## src/rtl/cnn_pkg.sv

```systemverilog
// cnn_pkg
// Shared types and constants for the conv2d inference sequencer: the
// sequencer state encoding, image/kernel/output geometry, index widths,
// and a tap-number to (dx, dy) offset helper used by the window address
// generator.
package cnn_pkg;

    localparam int IMG_W    = 8;
    localparam int OUT_W    = 6;
    localparam int KSIZE    = 3;
    localparam int NUM_POS  = OUT_W * OUT_W;   // 36
    localparam int NUM_TAPS = KSIZE * KSIZE;   // 9
    localparam int NUM_PIX  = IMG_W * IMG_W;   // 64

    localparam int ADDR_W   = 6;   // image buffer address
    localparam int TAP_W    = 4;   // kernel tap index 0..8
    localparam int POS_W    = 6;   // output position 0..35
    localparam int COORD_W  = 3;   // output x / y coordinate 0..5
    localparam int RES_W    = 6;   // returned result count 0..36

    typedef enum logic [1:0] {
        ST_LOAD,
        ST_CONV,
        ST_DRAIN,
        ST_DONE
    } state_t;

    // Kernel tap -> {dy, dx}; a lookup keeps the mod/div by 3 out of hardware.
    function automatic logic [3:0] tap_offset(input logic [TAP_W-1:0] tap);
        logic [3:0] r;
        case (tap)
            4'd0:    r = {2'd0, 2'd0};
            4'd1:    r = {2'd0, 2'd1};
            4'd2:    r = {2'd0, 2'd2};
            4'd3:    r = {2'd1, 2'd0};
            4'd4:    r = {2'd1, 2'd1};
            4'd5:    r = {2'd1, 2'd2};
            4'd6:    r = {2'd2, 2'd0};
            4'd7:    r = {2'd2, 2'd1};
            4'd8:    r = {2'd2, 2'd2};
            default: r = '0;
        endcase
        return r;
    endfunction

endpackage

```

## src/rtl/cnn_seq_ctrl_window_addr_gen.sv

```systemverilog
// window_addr_gen
// Purely combinational window address generator. Maps an output position
// (cx, cy) and kernel tap to the image buffer read address of that tap,
// flagging taps that fall outside the image (same-padding border).
// Ports:
//   cx, cy    in  output position coordinates (0..5)
//   tap_idx   in  kernel tap 0..8
//   tap_addr  out image buffer address (0 when padded)
//   tap_pad   out tap lies outside the 8x8 image
module window_addr_gen
    import cnn_pkg::*;
(
    input  logic [COORD_W-1:0] cx,
    input  logic [COORD_W-1:0] cy,
    input  logic [TAP_W-1:0]   tap_idx,
    output logic [ADDR_W-1:0]  tap_addr,
    output logic               tap_pad
);

    logic [1:0]                dx;
    logic [1:0]                dy;
    logic signed [COORD_W+1:0] px;
    logic signed [COORD_W+1:0] py;

    localparam logic signed [COORD_W+1:0] EDGE_MAX = (COORD_W+2)'(IMG_W - 1);

    always_comb begin
        {dy, dx} = tap_offset(tap_idx);
        px = $signed({2'b00, cx}) + $signed({3'b000, dx}) - 5'sd1;
        py = $signed({2'b00, cy}) + $signed({3'b000, dy}) - 5'sd1;
        tap_pad = (px < 5'sd0) || (px > EDGE_MAX) ||
                  (py < 5'sd0) || (py > EDGE_MAX);
        // IMG_W is 8, so py*8+px is a plain bit concatenation.
        tap_addr = tap_pad ? '0 : {py[2:0], px[2:0]};
    end

endmodule

```

## src/rtl/cnn_seq_ctrl.sv

```systemverilog
// cnn_seq_ctrl
// Sequencer for the conv2d inference datapath. LOAD accepts 64 pixels over
// pix_valid/pix_ready and strobes them into the image buffer; CONV walks 36
// output positions x 9 taps driving tap address/pad, accumulate and commit
// controls; DRAIN counts results returning from the post-processing pipe;
// DONE holds until restart.
// Ports:
//   clk, rst_n            clock, async active-low reset
//   ena                   global enable; low freezes counters and state
//   pix_valid/pix_ready   pixel handshake
//   buf_we/buf_waddr      image buffer write strobe / address
//   tap_addr/tap_pad      buffer read address for current tap / zero-pad
//   tap_idx/pos_idx       current kernel tap / output position
//   acc_clr/acc_en/commit MAC controls
//   pipe_valid            result leaving the last pipeline stage
//   restart               DONE -> LOAD pulse
//   busy/done/err         status (err sticky until reset or restart)
module cnn_seq_ctrl
    import cnn_pkg::*;
#(
    parameter int IMG_W     = 8,
    parameter int OUT_W     = 6,
    parameter int KSIZE     = 3,
    parameter int DRAIN_MAX = 15
) (
    input  logic              clk,
    input  logic              rst_n,
    input  logic              ena,
    input  logic              pix_valid,
    output logic              pix_ready,
    output logic              buf_we,
    output logic [ADDR_W-1:0] buf_waddr,
    output logic [ADDR_W-1:0] tap_addr,
    output logic              tap_pad,
    output logic [TAP_W-1:0]  tap_idx,
    output logic [POS_W-1:0]  pos_idx,
    output logic              acc_clr,
    output logic              acc_en,
    output logic              commit,
    input  logic              pipe_valid,
    input  logic              restart,
    output logic              busy,
    output logic              done,
    output logic              err
);

    localparam int IDLE_W = $clog2(DRAIN_MAX + 1);

    localparam logic [ADDR_W-1:0]  LAST_PIX  = ADDR_W'(IMG_W * IMG_W - 1);
    localparam logic [TAP_W-1:0]   LAST_TAP  = TAP_W'(KSIZE * KSIZE - 1);
    localparam logic [POS_W-1:0]   LAST_POS  = POS_W'(OUT_W * OUT_W - 1);
    localparam logic [COORD_W-1:0] LAST_X    = COORD_W'(OUT_W - 1);
    localparam logic [RES_W-1:0]   RES_FULL  = RES_W'(OUT_W * OUT_W);
    localparam logic [IDLE_W-1:0]  IDLE_LAST = IDLE_W'(DRAIN_MAX - 1);

    state_t              state;
    logic [ADDR_W-1:0]   pix_cnt;
    logic [TAP_W-1:0]    tap;
    logic [POS_W-1:0]    pos;
    logic [COORD_W-1:0]  cx;
    logic [COORD_W-1:0]  cy;
    logic [RES_W-1:0]    res_cnt;
    logic [IDLE_W-1:0]   idle_cnt;
    logic                err_q;

    logic                xfer;
    logic [ADDR_W-1:0]   gen_addr;
    logic                gen_pad;

    window_addr_gen u_wag (
        .cx       (cx),
        .cy       (cy),
        .tap_idx  (tap),
        .tap_addr (gen_addr),
        .tap_pad  (gen_pad)
    );

    // rst_n gates pix_ready so nothing is offered while reset is held.
    always_comb begin
        pix_ready = rst_n && ena && (state == ST_LOAD);
        xfer      = pix_valid && pix_ready;
        buf_we    = xfer;
        buf_waddr = pix_cnt;
        acc_en    = ena && (state == ST_CONV);
        acc_clr   = acc_en && (tap == '0);
        commit    = acc_en && (tap == LAST_TAP);
        tap_idx   = tap;
        pos_idx   = pos;
        tap_addr  = (state == ST_CONV) ? gen_addr : '0;
        tap_pad   = (state == ST_CONV) && gen_pad;
        busy      = (state == ST_CONV) || (state == ST_DRAIN);
        done      = (state == ST_DONE);
        err       = err_q;
    end

    always_ff @(posedge clk or negedge rst_n) begin
        if (!rst_n) begin
            state    <= ST_LOAD;
            pix_cnt  <= '0;
            tap      <= '0;
            pos      <= '0;
            cx       <= '0;
            cy       <= '0;
            res_cnt  <= '0;
            idle_cnt <= '0;
            err_q    <= 1'b0;
        end else begin
            // Results are counted outside LOAD regardless of ena; a pulse
            // beyond the full count is an overcount error.
            if ((state != ST_LOAD) && pipe_valid) begin
                if (res_cnt == RES_FULL) begin
                    err_q <= 1'b1;
                end else begin
                    res_cnt <= res_cnt + 1'b1;
                end
            end

            case (state)
                ST_LOAD: begin
                    if (xfer) begin
                        if (pix_cnt == LAST_PIX) begin
                            pix_cnt <= '0;
                            state   <= ST_CONV;
                        end else begin
                            pix_cnt <= pix_cnt + 1'b1;
                        end
                    end
                end

                ST_CONV: begin
                    if (ena) begin
                        if (tap == LAST_TAP) begin
                            tap <= '0;
                            if (pos == LAST_POS) begin
                                pos      <= '0;
                                cx       <= '0;
                                cy       <= '0;
                                idle_cnt <= '0;
                                state    <= ST_DRAIN;
                            end else begin
                                pos <= pos + 1'b1;
                                if (cx == LAST_X) begin
                                    cx <= '0;
                                    cy <= cy + 1'b1;
                                end else begin
                                    cx <= cx + 1'b1;
                                end
                            end
                        end else begin
                            tap <= tap + 1'b1;
                        end
                    end
                end

                ST_DRAIN: begin
                    if (ena) begin
                        if (res_cnt == RES_FULL) begin
                            state <= ST_DONE;
                        end else if (pipe_valid) begin
                            idle_cnt <= '0;
                        end else if (idle_cnt == IDLE_LAST) begin
                            err_q <= 1'b1;
                            state <= ST_DONE;
                        end else begin
                            idle_cnt <= idle_cnt + 1'b1;
                        end
                    end
                end

                ST_DONE: begin
                    // Overrides the result-count update above.
                    if (restart) begin
                        state    <= ST_LOAD;
                        pix_cnt  <= '0;
                        tap      <= '0;
                        pos      <= '0;
                        cx       <= '0;
                        cy       <= '0;
                        res_cnt  <= '0;
                        idle_cnt <= '0;
                        err_q    <= 1'b0;
                    end
                end

                default: state <= ST_LOAD;
            endcase
        end
    end

endmodule

```

## config.mk

```make
export PLATFORM = ihp-sg13g2
export DESIGN_NAME = cnn_seq_ctrl
export DESIGN_NICKNAME = d
export VERILOG_FILES = /design/src/rtl/cnn_pkg.sv /design/src/rtl/cnn_seq_ctrl_window_addr_gen.sv /design/src/rtl/cnn_seq_ctrl.sv
export SDC_FILE = /design/constraint.sdc
export NUM_CORES = 1
export LEC_CHECK = 0
export BUFFER_PORTS_ARGS = -buffer_cell sg13g2_buf_4
export CORE_ASPECT_RATIO = 0.75
export CORE_MARGIN = 20
export CORE_UTILIZATION = 45
export DETAILED_ROUTE_END_ITERATION = 10
export GPL_TIMING_DRIVEN = 0
export PLACE_DENSITY_LB_ADDON = 0.2
export RECOVER_POWER = 25
export SETUP_SLACK_MARGIN = 0.05
export SYNTH_ARGS = -nofsm -noshare
export SYNTH_HDL_FRONTEND = slang
export SYNTH_SLANG_ARGS = --single-unit
```

## constraint.sdc

```tcl
create_clock -name clk -period 1.9 [get_ports clk]
set_clock_uncertainty 0.05 [all_clocks]
set_input_delay 0.38 -clock clk [delete_from_list [all_inputs] [get_ports clk]]
set_output_delay 0.38 -clock clk [all_outputs]
set_load 0.02 [all_outputs]
```

==> impl_metrics.ini, run 1 <==
[final_layout]
stdcell_count = 407
utilization = 0.616
final_area_um2 = 5900
drive_gt1_frac = 0.248
layout.nets = 410
diodes = 0
syn2layout_area_growth_pct = 30.5

[detailed_routing]
first_pass_iters = 4
initialDrtViolationCount = 151
vias = 2532
wl_per_cell_um = 23.9
viasPerCell = 6.22
remaining_drc_errors = 0
wl_um = 9730
detail-route-antenna-nets = 0

[grt]
track_usage = 0.0674
grt_pass1_wl_um = 15300
busiest_layer = Metal2
grt.metal3_usage = 0.112
antenna_found_initial = 0
grtUsagemetal2 = 0.164
grt_overflow = 0
grt_pass1_vias = 2473
use_metal4 = 0
grt_max_degree = 9

[critical_path]
critPathMaxStageDelay_ns = 0.21
cp.arrival_ns = 1.68
start_kind = flop
reg2reg_depth = 13
endpoint_kind = output port
cp_data_required_time_ns = 1.47
r2r-end = cy[1]
critPathKind = flop to output port
r2r-start = tap_idx[0]
crit_fanout = 6
r2r_slack_ns = 0.17
critPathSlowestCell = dfrbpq_2
crit_chain = buf_16 > buf_16 > buf_8 > nor2b_2 > a221oi_1 > o21ai_1 > buf_2 > a21o_1 > mux2_2 > nand3_1 > buf_4 > a21oi_2 > buf_8

[placed_design]
dp_worst_setup_slack_ns = -0.318
gp_congestion = 0.509
place_hpwl_um = 7100
place_inst = 371
port_buffers = 36
place_area_um2 = 5190

[synth]
synth_cell_types = 35
syn_inst = 315
syn_nets = 321
yosysTopAreaCellShare = 0.379
synthMostInstantiatedCell = o21ai_1
synth_area_um2 = 4530
synth_common_cells = o21ai_1 (39), dfrbpq_1 (35), nor2_1 (31)
synthFlopType = dfrbpq_1
seq_area_frac_synth = 0.379
yosys_warnings = 1
synth-seq-cells = 35
synth_area_leaders = dfrbpq_1 (38%), o21ai_1 (7.8%), nor2_1 (5.0%), nand2_1 (4.2%), xor2_1 (3.5%)
yosysTopAreaCell = dfrbpq_1
avgSynthCellArea_um2 = 14.4

[floorplan]
coreArea_um2 = 9580
row_count = 22
start_util = 0.472
tap_cells = 0
dieArea_um2 = 19800
ioPinCount = 37
fp.dieW_um = 156
die_height_um = 127

[power]
clkPwrFrac = 0.114
internal-power_mw = 2.14
power_mw = 3.13
p_sw_frac = 0.316
p_sw_mw = 0.991
leakage_nw = 272
pwr-share-comb = 0.472
p_per_area_nw_per_um2 = 530
pwr-share-seq = 0.414
ir_worst_vdd_uv = 5850

[worst_hold_path]
hp-start = buf_waddr[5]
whs_endpoint = buf_waddr[5]
hold_class = flop to flop
hold_path_depth = 2

[sta]
drv_fanout = 0
fmax_ghz = 0.473
tightest_slew_ns = 0.317
drv_slew = 0
hold_viol = 0
slew_headroom = 0.874
finalCritPeriodShare = 1.11
whs_ns = 0.266
period_needed_ns = 2.11
tns_ns = -1.41
finalSetupViolCount = 7
rsz0062_at_grt = true
setup_ws_ns = -0.213

[clocking]
root_buffer = buf_4
clock_latency_ns = 0.23
cts_tree = done
cts_buffers = 9
clk_pin_slew_ns = 0.04
htreeDepth = 3
cts_buffer_depth = 2
ctsHoldBuffers = 0
clkSinkCount = 35

[run_status]
outcome = finished with violations
violations = setup timing

[flow_run]
max-cap-violations = 0
-- power by group through the flow --
stage / clock network [mW] / registers [mW] / logic (mW)
4_1_cts: 0.362 / 1.30 / 1.41
3_3_place_gp: 0 / 1.31 / 1.10
2_1_floorplan: 0 / 1.32 / 0.734
5_1_grt: 0.385 / 1.31 / 1.59
3_5_place_dp: 0 / 1.31 / 1.14
6_report: 0.356 / 1.30 / 1.48
-- how the worst max path moves through the flow --
stage,from,end,slack (ns),depth (start not counted)
floorplan,tap_idx[1],tap_addr[2],0.07,7
global placement,tap_idx[1],tap_addr[2],-0.06,9
detailed placement,tap_idx[1],tap_addr[2],-0.32,10
CTS,tap_idx[1],tap_addr[2],-0.16,12
global route,cx[0],tap_addr[4],-0.33,10
finish,tap_idx[1],tap_addr[2],-0.21,13
-- flip-flops by register name (all words and copies together) (netlist names), 2 cells and up --
name and cells:
res_cnt 6, idle_cnt 4, state 2, buf_waddr 6, tap_idx 4, cy 3, cx 3, pos_idx 6
-- cells in the final DEF, fill, tap and decap left out, types with 4 or more instances in the layout --
cell type | Yosys | layout
buf_2 | 4 | 11
inv_1 | 12 | 17
mux2_1 | 8 | 8
nor2_2 | 3 | 9
a221oi_1 | 5 | 5
nand2_1 | 26 | 25
or2_1 | 6 | 6
and2_1 | 9 | 9
a21o_1 | 7 | 7
nor4_1 | 5 | 4
xnor2_1 | 6 | 6
a21oi_1 | 17 | 16
nand4_1 | 8 | 8
and3_1 | 4 | 4
o21ai_1 | 39 | 39
nand2b_1 | 10 | 9
dfrbpq_1 | 35 | 30
nor2b_1 | 9 | 8
buf_1 | 10 | 32
buf_8 | 4 | 18
buf_4 | 0 | 41
nor2_1 | 31 | 25
xor2_1 | 11 | 11
nand3_1 | 14 | 14
nor3_1 | 12 | 11
dfrbpq_2 | 0 | 5
buf_16 | 1 | 4
-- logic make-up (layout without fill, tap and decap cells) --
family                    after synthesis  after routing  synth area share
muxes                                   9              9            0.0365
AOI/OAI and AO/OA                      70             70             0.153
buffers and inverters                  34            126            0.0742
DFF                                    35             35             0.379
and+or+nand+nor                       150            150             0.303
xor gates and xnor gates               17             17            0.0545
-- layout make-up --
class | instances | area (µm²)
plain buffers | 19 | 301
clock buffers | 9 | 131
clock inverters | 5 | 27.2
fillers | 507 | 3680
inverters | 15 | 87.1
multi-input cells | 246 | 2530
flip-flops and latches | 35 | 1720
repair buffers | 78 | 1100
-- routing by layer --
layer,share of wire,up-vias,routed length (µm)
Metal4,0.031,0,306
Metal1,-,1308,-
Metal2,0.51,1156,4990
Metal3,0.46,68,4430
Metal5,0,-,0
-- repair_timing --
| item | CTS | global route |
|---|---|---|
| pin swaps | 13 | 3 |
| endpoints found under the setup margin | 9 | 15 |
| setup buffers | 20 | 3 |
| gates resized for setup | 49 | 12 |
-- critical path: cells and delay by family (launching register included) --
| kind | cells | cell delay, ns |
|---|---|---|
| buf+inv | 6 | 0.57 |
| compound gates | 4 | 0.40 |
| simple gates | 2 | 0.16 |
| mux | 1 | 0.12 |
| flops | 1 | 0.21 |
(Power assumes the default switching activity.)
==> inputs of run 2 (changes only) <==
==> constraint.sdc (replaced) <==
create_clock -name clk -period 2.4 [get_ports clk]
set_clock_uncertainty 0.05 [all_clocks]
set_input_delay 0.48 -clock clk [delete_from_list [all_inputs] [get_ports clk]]
set_output_delay 0.48 -clock clk [all_outputs]
set_load 0.02 [all_outputs]
==> run 2 against run 1 <==
Effect of this change:
- the flow now finishes without violations
- cell area fell by 6.6%
- sequential share of layout area increased by 2.0 points
- global-route usage shrank 0.36 points
- critical path depth is 1 lower
- hold slack improved by 0.0015 ns
- worst setup slack better by 0.35 ns
- total power decreased by 26%
- non-clock buffer count decreased by 11
- register-to-register slack better by 0.53 ns
- die area unchanged
- via count fell by 3.7%
- sequential power is 21% lower
- critical path type unchanged
- largest power group is now sequential cells
==> impl_metrics.ini, run 2 (synthesized netlist as in run 1, its figures left out) <==
[grt]
antenna_found_initial = 0
grt_overflow = 0
track_usage = 0.0638
grt_pass1_wl_um = 14500
grt_max_degree = 9
grt_pass1_vias = 2403

[critical_path]
reg2reg_depth = 11
cp.arrival_ns = 1.73
endpoint_kind = output port
r2r-end = cy[1]
cp_data_required_time_ns = 1.87
crit_fanout = 8
start_kind = flop
r2r_slack_ns = 0.70
critPathKind = flop to output port
r2r-start = tap_idx[0]

[worst_hold_path]
hp-start = buf_waddr[5]
hold_class = flop to flop
whs_endpoint = buf_waddr[5]
hold_path_depth = 2

[clocking]
root_buffer = buf_4
clk_pin_slew_ns = 0.04
cts_buffer_depth = 2
ctsHoldBuffers = 0
clock_latency_ns = 0.23
cts_buffers = 9
htreeDepth = 3
cts_tree = done
clkSinkCount = 35

[final_layout]
multiInputGateArea_um2 = 2480
final_area_um2 = 5510
drive_gt1_frac = 0.202
stdcell_count = 396
seq_area_um2 = 1720
syn2layout_area_growth_pct = 21.9
final_common_cell = buf_4
fillCellCount = 540
utilization = 0.576
layout.nets = 399
diodes = 0
final_cell_mix = buf_4 (49), o21ai_1 (39), buf_1 (31), dfrbpq_1 (31), nor2_1 (30)

[detailed_routing]
initialDrtViolationCount = 153
wl_metal4_um = 142
wl_per_cell_um = 23.2
first_pass_iters = 4
remaining_drc_errors = 0
viasPerCell = 6.16
wl_um = 9200
wl_metal2_um = 4710
route.metal3.wl_um = 4350
vias = 2439
detail-route-antenna-nets = 0
top_layer = Metal4

[placed_design]
port_buffers = 36
dp_worst_setup_slack_ns = 0.0816
gp_congestion = 0.509
place_hpwl_um = 7100
place_area_um2 = 5190
place_inst = 371

[floorplan]
coreArea_um2 = 9580
start_util = 0.472
fp.dieW_um = 156
die_height_um = 127
ioPinCount = 37
dieArea_um2 = 19800
tap_cells = 0
row_count = 22

[sta]
hold_viol = 0
slew_headroom = 0.870
period_needed_ns = 2.26
tns_ns = 0
fmax_ghz = 0.442
rsz0062_at_grt = false
tightest_slew_ns = 0.325
drv_fanout = 0
setup_ws_ns = 0.138
finalCritPeriodShare = 0.942
finalSetupViolCount = 0
drv_slew = 0

[power]
ir_worst_vdd_uv = 4700
leakage_nw = 283
p_per_area_nw_per_um2 = 418

[flow_run]
max-cap-violations = 0

[run_status]
outcome = finished, final reports clean
==> run 2: changes by cell type in the layout (fill, tap and decap cells not counted), moves of 3 or more <==
cell | before | now
buf_8 | 18 | 6
buf_4 | 41 | 49
nor2_1 | 25 | 30
nor2_2 | 9 | 4
buf_16 | 4 | 1
buf_2 | 11 | 8
==> run 2: worst max-delay path: stages (launching register included) <==
cell,delay (ns)
dfrbpq_2,0.20
buf_16,0.08
buf_8,0.08
buf_8,0.08
buf_4,0.09
o21ai_1,0.09
a21oi_1,0.08
or4_1,0.25
mux2_1,0.17
nand3_1,0.10
buf_4,0.11
a21oi_1,0.07
buf_4,0.11
==> run 2: worst max-delay path by stage <==
stage / start / to / slack (ns) / depth (start not counted)
2_1_floorplan: tap_idx[1] / tap_addr[2] / 0.47 / 7
3_3_place_gp: tap_idx[1] / tap_addr[2] / 0.34 / 9
3_5_place_dp: tap_idx[1] / tap_addr[2] / 0.08 / 10
4_1_cts: tap_idx[2] / tap_addr[2] / 0.06 / 12
5_1_grt: tap_idx[2] / tap_addr[5] / 0.05 / 11
6_report: tap_idx[1] / tap_addr[2] / 0.14 / 12
==> run 2: final cells by class <==
| class | count | area share |
|---|---|---|
| multi-input combinational | 246 | 0.450 |
| sequential | 35 | 0.312 |
| timing repair buffer | 67 | 0.145 |
| buffer | 19 | 0.0480 |
| clock buffer | 9 | 0.0237 |
| inverter | 15 | 0.0158 |
| clock inverter | 5 | 0.00494 |
==> run 2: metal layers <==
metal | vias to the layer above | global-route usage
Metal3 | 37 | 0.110
Metal2 | 1125 | 0.151
Metal5 | - | 0
Metal4 | 0 | 0
Metal1 | 1277 | -
==> run 2: what timing repair did <==
action	CTS	global route
hold endpoints to repair	0	0
resized for setup	6	15
pin swaps	4	4
setup buffers	5	6
setup endpoints to repair	7	7
==> run 2: per-stage QoR <==
| step | power [mW] | hold WS (ns) |
|---|---|---|
| after floorplan | 1.63 | 0.234 |
| after global placement | 1.91 | 0.249 |
| after detailed placement | 1.94 | 0.251 |
| after CTS | 2.25 | 0.264 |
| after global routing | 2.42 | 0.281 |
| final | 2.30 | 0.267 |
==> run 2: power by group <==
group,internal [mW],switching [mW]
logic,0.482,0.513
registers,0.943,0.0848
clock network,0.143,0.138
total,1.57,0.736
==> inputs of run 3 (changes only) <==
==> constraint.sdc (replaced) <==
create_clock -name clk -period 2.4 [get_ports clk]
set_clock_uncertainty 0.05 [all_clocks]
set_input_delay 0.12 -clock clk [delete_from_list [all_inputs] [get_ports clk]]
set_output_delay 0.12 -clock clk [all_outputs]
set_load 0.02 [all_outputs]
==> run 3 against run 2 <==
Effect of this change:
- sequential power is essentially flat
- maximum frequency grew 3.6%
- worst setup slack improved by 0.079 ns
- sequential share of layout area up 0.77 points
- critical path type unchanged
- largest power group unchanged
==> impl_metrics.ini, run 3 (synthesized netlist as in run 1, its figures left out) <==
[run_status]
outcome = finished, final reports clean

[clocking]
clock_latency_ns = 0.23
clk_pin_slew_ns = 0.04
cts_tree = done
postCtsResizedCells = 0
cts_buffers = 9
cts_buffer_depth = 2
htreeDepth = 3
clkSinkCount = 35
root_buffer = buf_4

[critical_path]
startpoint = tap_idx[1]
r2r-end = cy[1]
start_kind = flop
r2r_slack_ns = 0.58
cp.arrival_ns = 2.01
reg2reg_depth = 11
r2r-start = tap_idx[0]
endpoint_kind = output port
crit_fanout = 8
critPathKind = flop to output port
cp_data_required_time_ns = 2.23

[detailed_routing]
route.metal3.wl_um = 4270
vias = 2361
wl_metal4_um = 72
first_pass_iters = 4
wl_metal2_um = 4650
initialDrtViolationCount = 131
detail-route-antenna-nets = 0
viasPerCell = 6.12
wl_um = 9000
wl_per_cell_um = 23.3
remaining_drc_errors = 0

[sta]
setup_ws_ns = 0.217
rsz0062_at_grt = false
fmax_ghz = 0.458
finalCritPeriodShare = 0.909
period_needed_ns = 2.18
tightest_slew_ns = 0.325
hold_viol = 0
tns_ns = 0
finalSetupViolCount = 0
slew_headroom = 0.870
drv_fanout = 0
drv_slew = 0

[grt]
grt_pass1_vias = 2380
busiest_layer = Metal2
grt_pass1_wl_um = 14300
antenna_found_initial = 0
grt_overflow = 0
grtUsagemetal2 = 0.148
use_metal4 = 0
grt.metal3_usage = 0.109
track_usage = 0.0632
grt_max_degree = 9

[final_layout]
layout.nets = 389
final_cell_mix = buf_4 (45), o21ai_1 (39), dfrbpq_1 (35)
drive_gt1_frac = 0.166
final_common_cell = buf_4
syn2layout_area_growth_pct = 18.4
diodes = 0

[floorplan]
start_util = 0.472
dieArea_um2 = 19800
tap_cells = 0
ioPinCount = 37
fp.dieW_um = 156
row_count = 22
coreArea_um2 = 9580
die_height_um = 127

[worst_hold_path]
hold_class = primary input to flop
hp-start = ena
whs_endpoint = err
hold_path_depth = 3

[placed_design]
gp_congestion = 0.509
dp_worst_setup_slack_ns = 0.442
port_buffers = 36
place_hpwl_um = 7100

[flow_run]
max-cap-violations = 0

[power]
power_mw = 2.22
leakage_nw = 290
p_per_area_nw_per_um2 = 414
ir_worst_vdd_uv = 5780
## run 3: cell count changes in the layout (fill, tap and decap cells not counted)
cell      change
nor2b_2       -1
buf_8         -2
buf_2         -4
buf_4         -4
dfrbpq_2      -4
dfrbpq_1      +4
nor2_2        -1
nor2b_1       +1
nor2_1        +1
## run 3: stage by stage
stage                util  std cells  instance area [µm²]  hold slack (ns)
floorplan               -        315                 4530            0.167
global placement    0.527        351                 5050            0.249
detailed placement  0.542        371                 5190            0.251
CTS                 0.559        385                 5350           0.0457
global route        0.559        386                 5360           0.0419
finish              0.559        386                 5360           0.0537
## run 3: metal layers
metal | up-vias | share of wire
Metal1 | 1262 | -
Metal2 | 1078 | 0.52
Metal3 | 21 | 0.47
Metal4 | 0 | 0.0080
Metal5 | - | 0
## run 3: worst max path at each step
stage | slack [ns] | depth (start not counted) | end
3_5_place_dp | 0.44 | 10 | tap_addr[2]
3_3_place_gp | 0.70 | 9 | tap_addr[2]
4_1_cts | 0.18 | 10 | tap_addr[2]
6_report | 0.22 | 11 | tap_addr[4]
5_1_grt | 0.06 | 11 | tap_addr[4]
2_1_floorplan | 0.83 | 7 | tap_addr[2]
## run 3: report_power, final
group | internal, mW | switching, mW
clock network | 0.143 | 0.138
registers | 0.939 | 0.0916
logic | 0.420 | 0.485
total | 1.50 | 0.714
## run 3: what timing repair did
action                                  4_1_cts  5_1_grt
hold buffers                                  0        0
endpoints found under the setup margin        0        6
setup buffers                                 0        1
## run 3: area by class of cell
type	count	area (µm²)
buffer	19	249
clock buffer	9	131
clock inverter	5	27.2
fill	549	4220
inverter	15	87.1
multi-input combinational	246	2470
sequential	35	1710
timing repair buffer	57	675
## run 3: critical path, cell delays in order, from the launching register on
cell	delay, ns
dfrbpq_1	0.26
buf_16	0.11
buf_1	0.17
buf_1	0.13
buf_1	0.17
nor4_1	0.09
or4_1	0.25
mux2_1	0.16
nand3_1	0.13
buf_4	0.13
nor2_1	0.07
buf_4	0.12
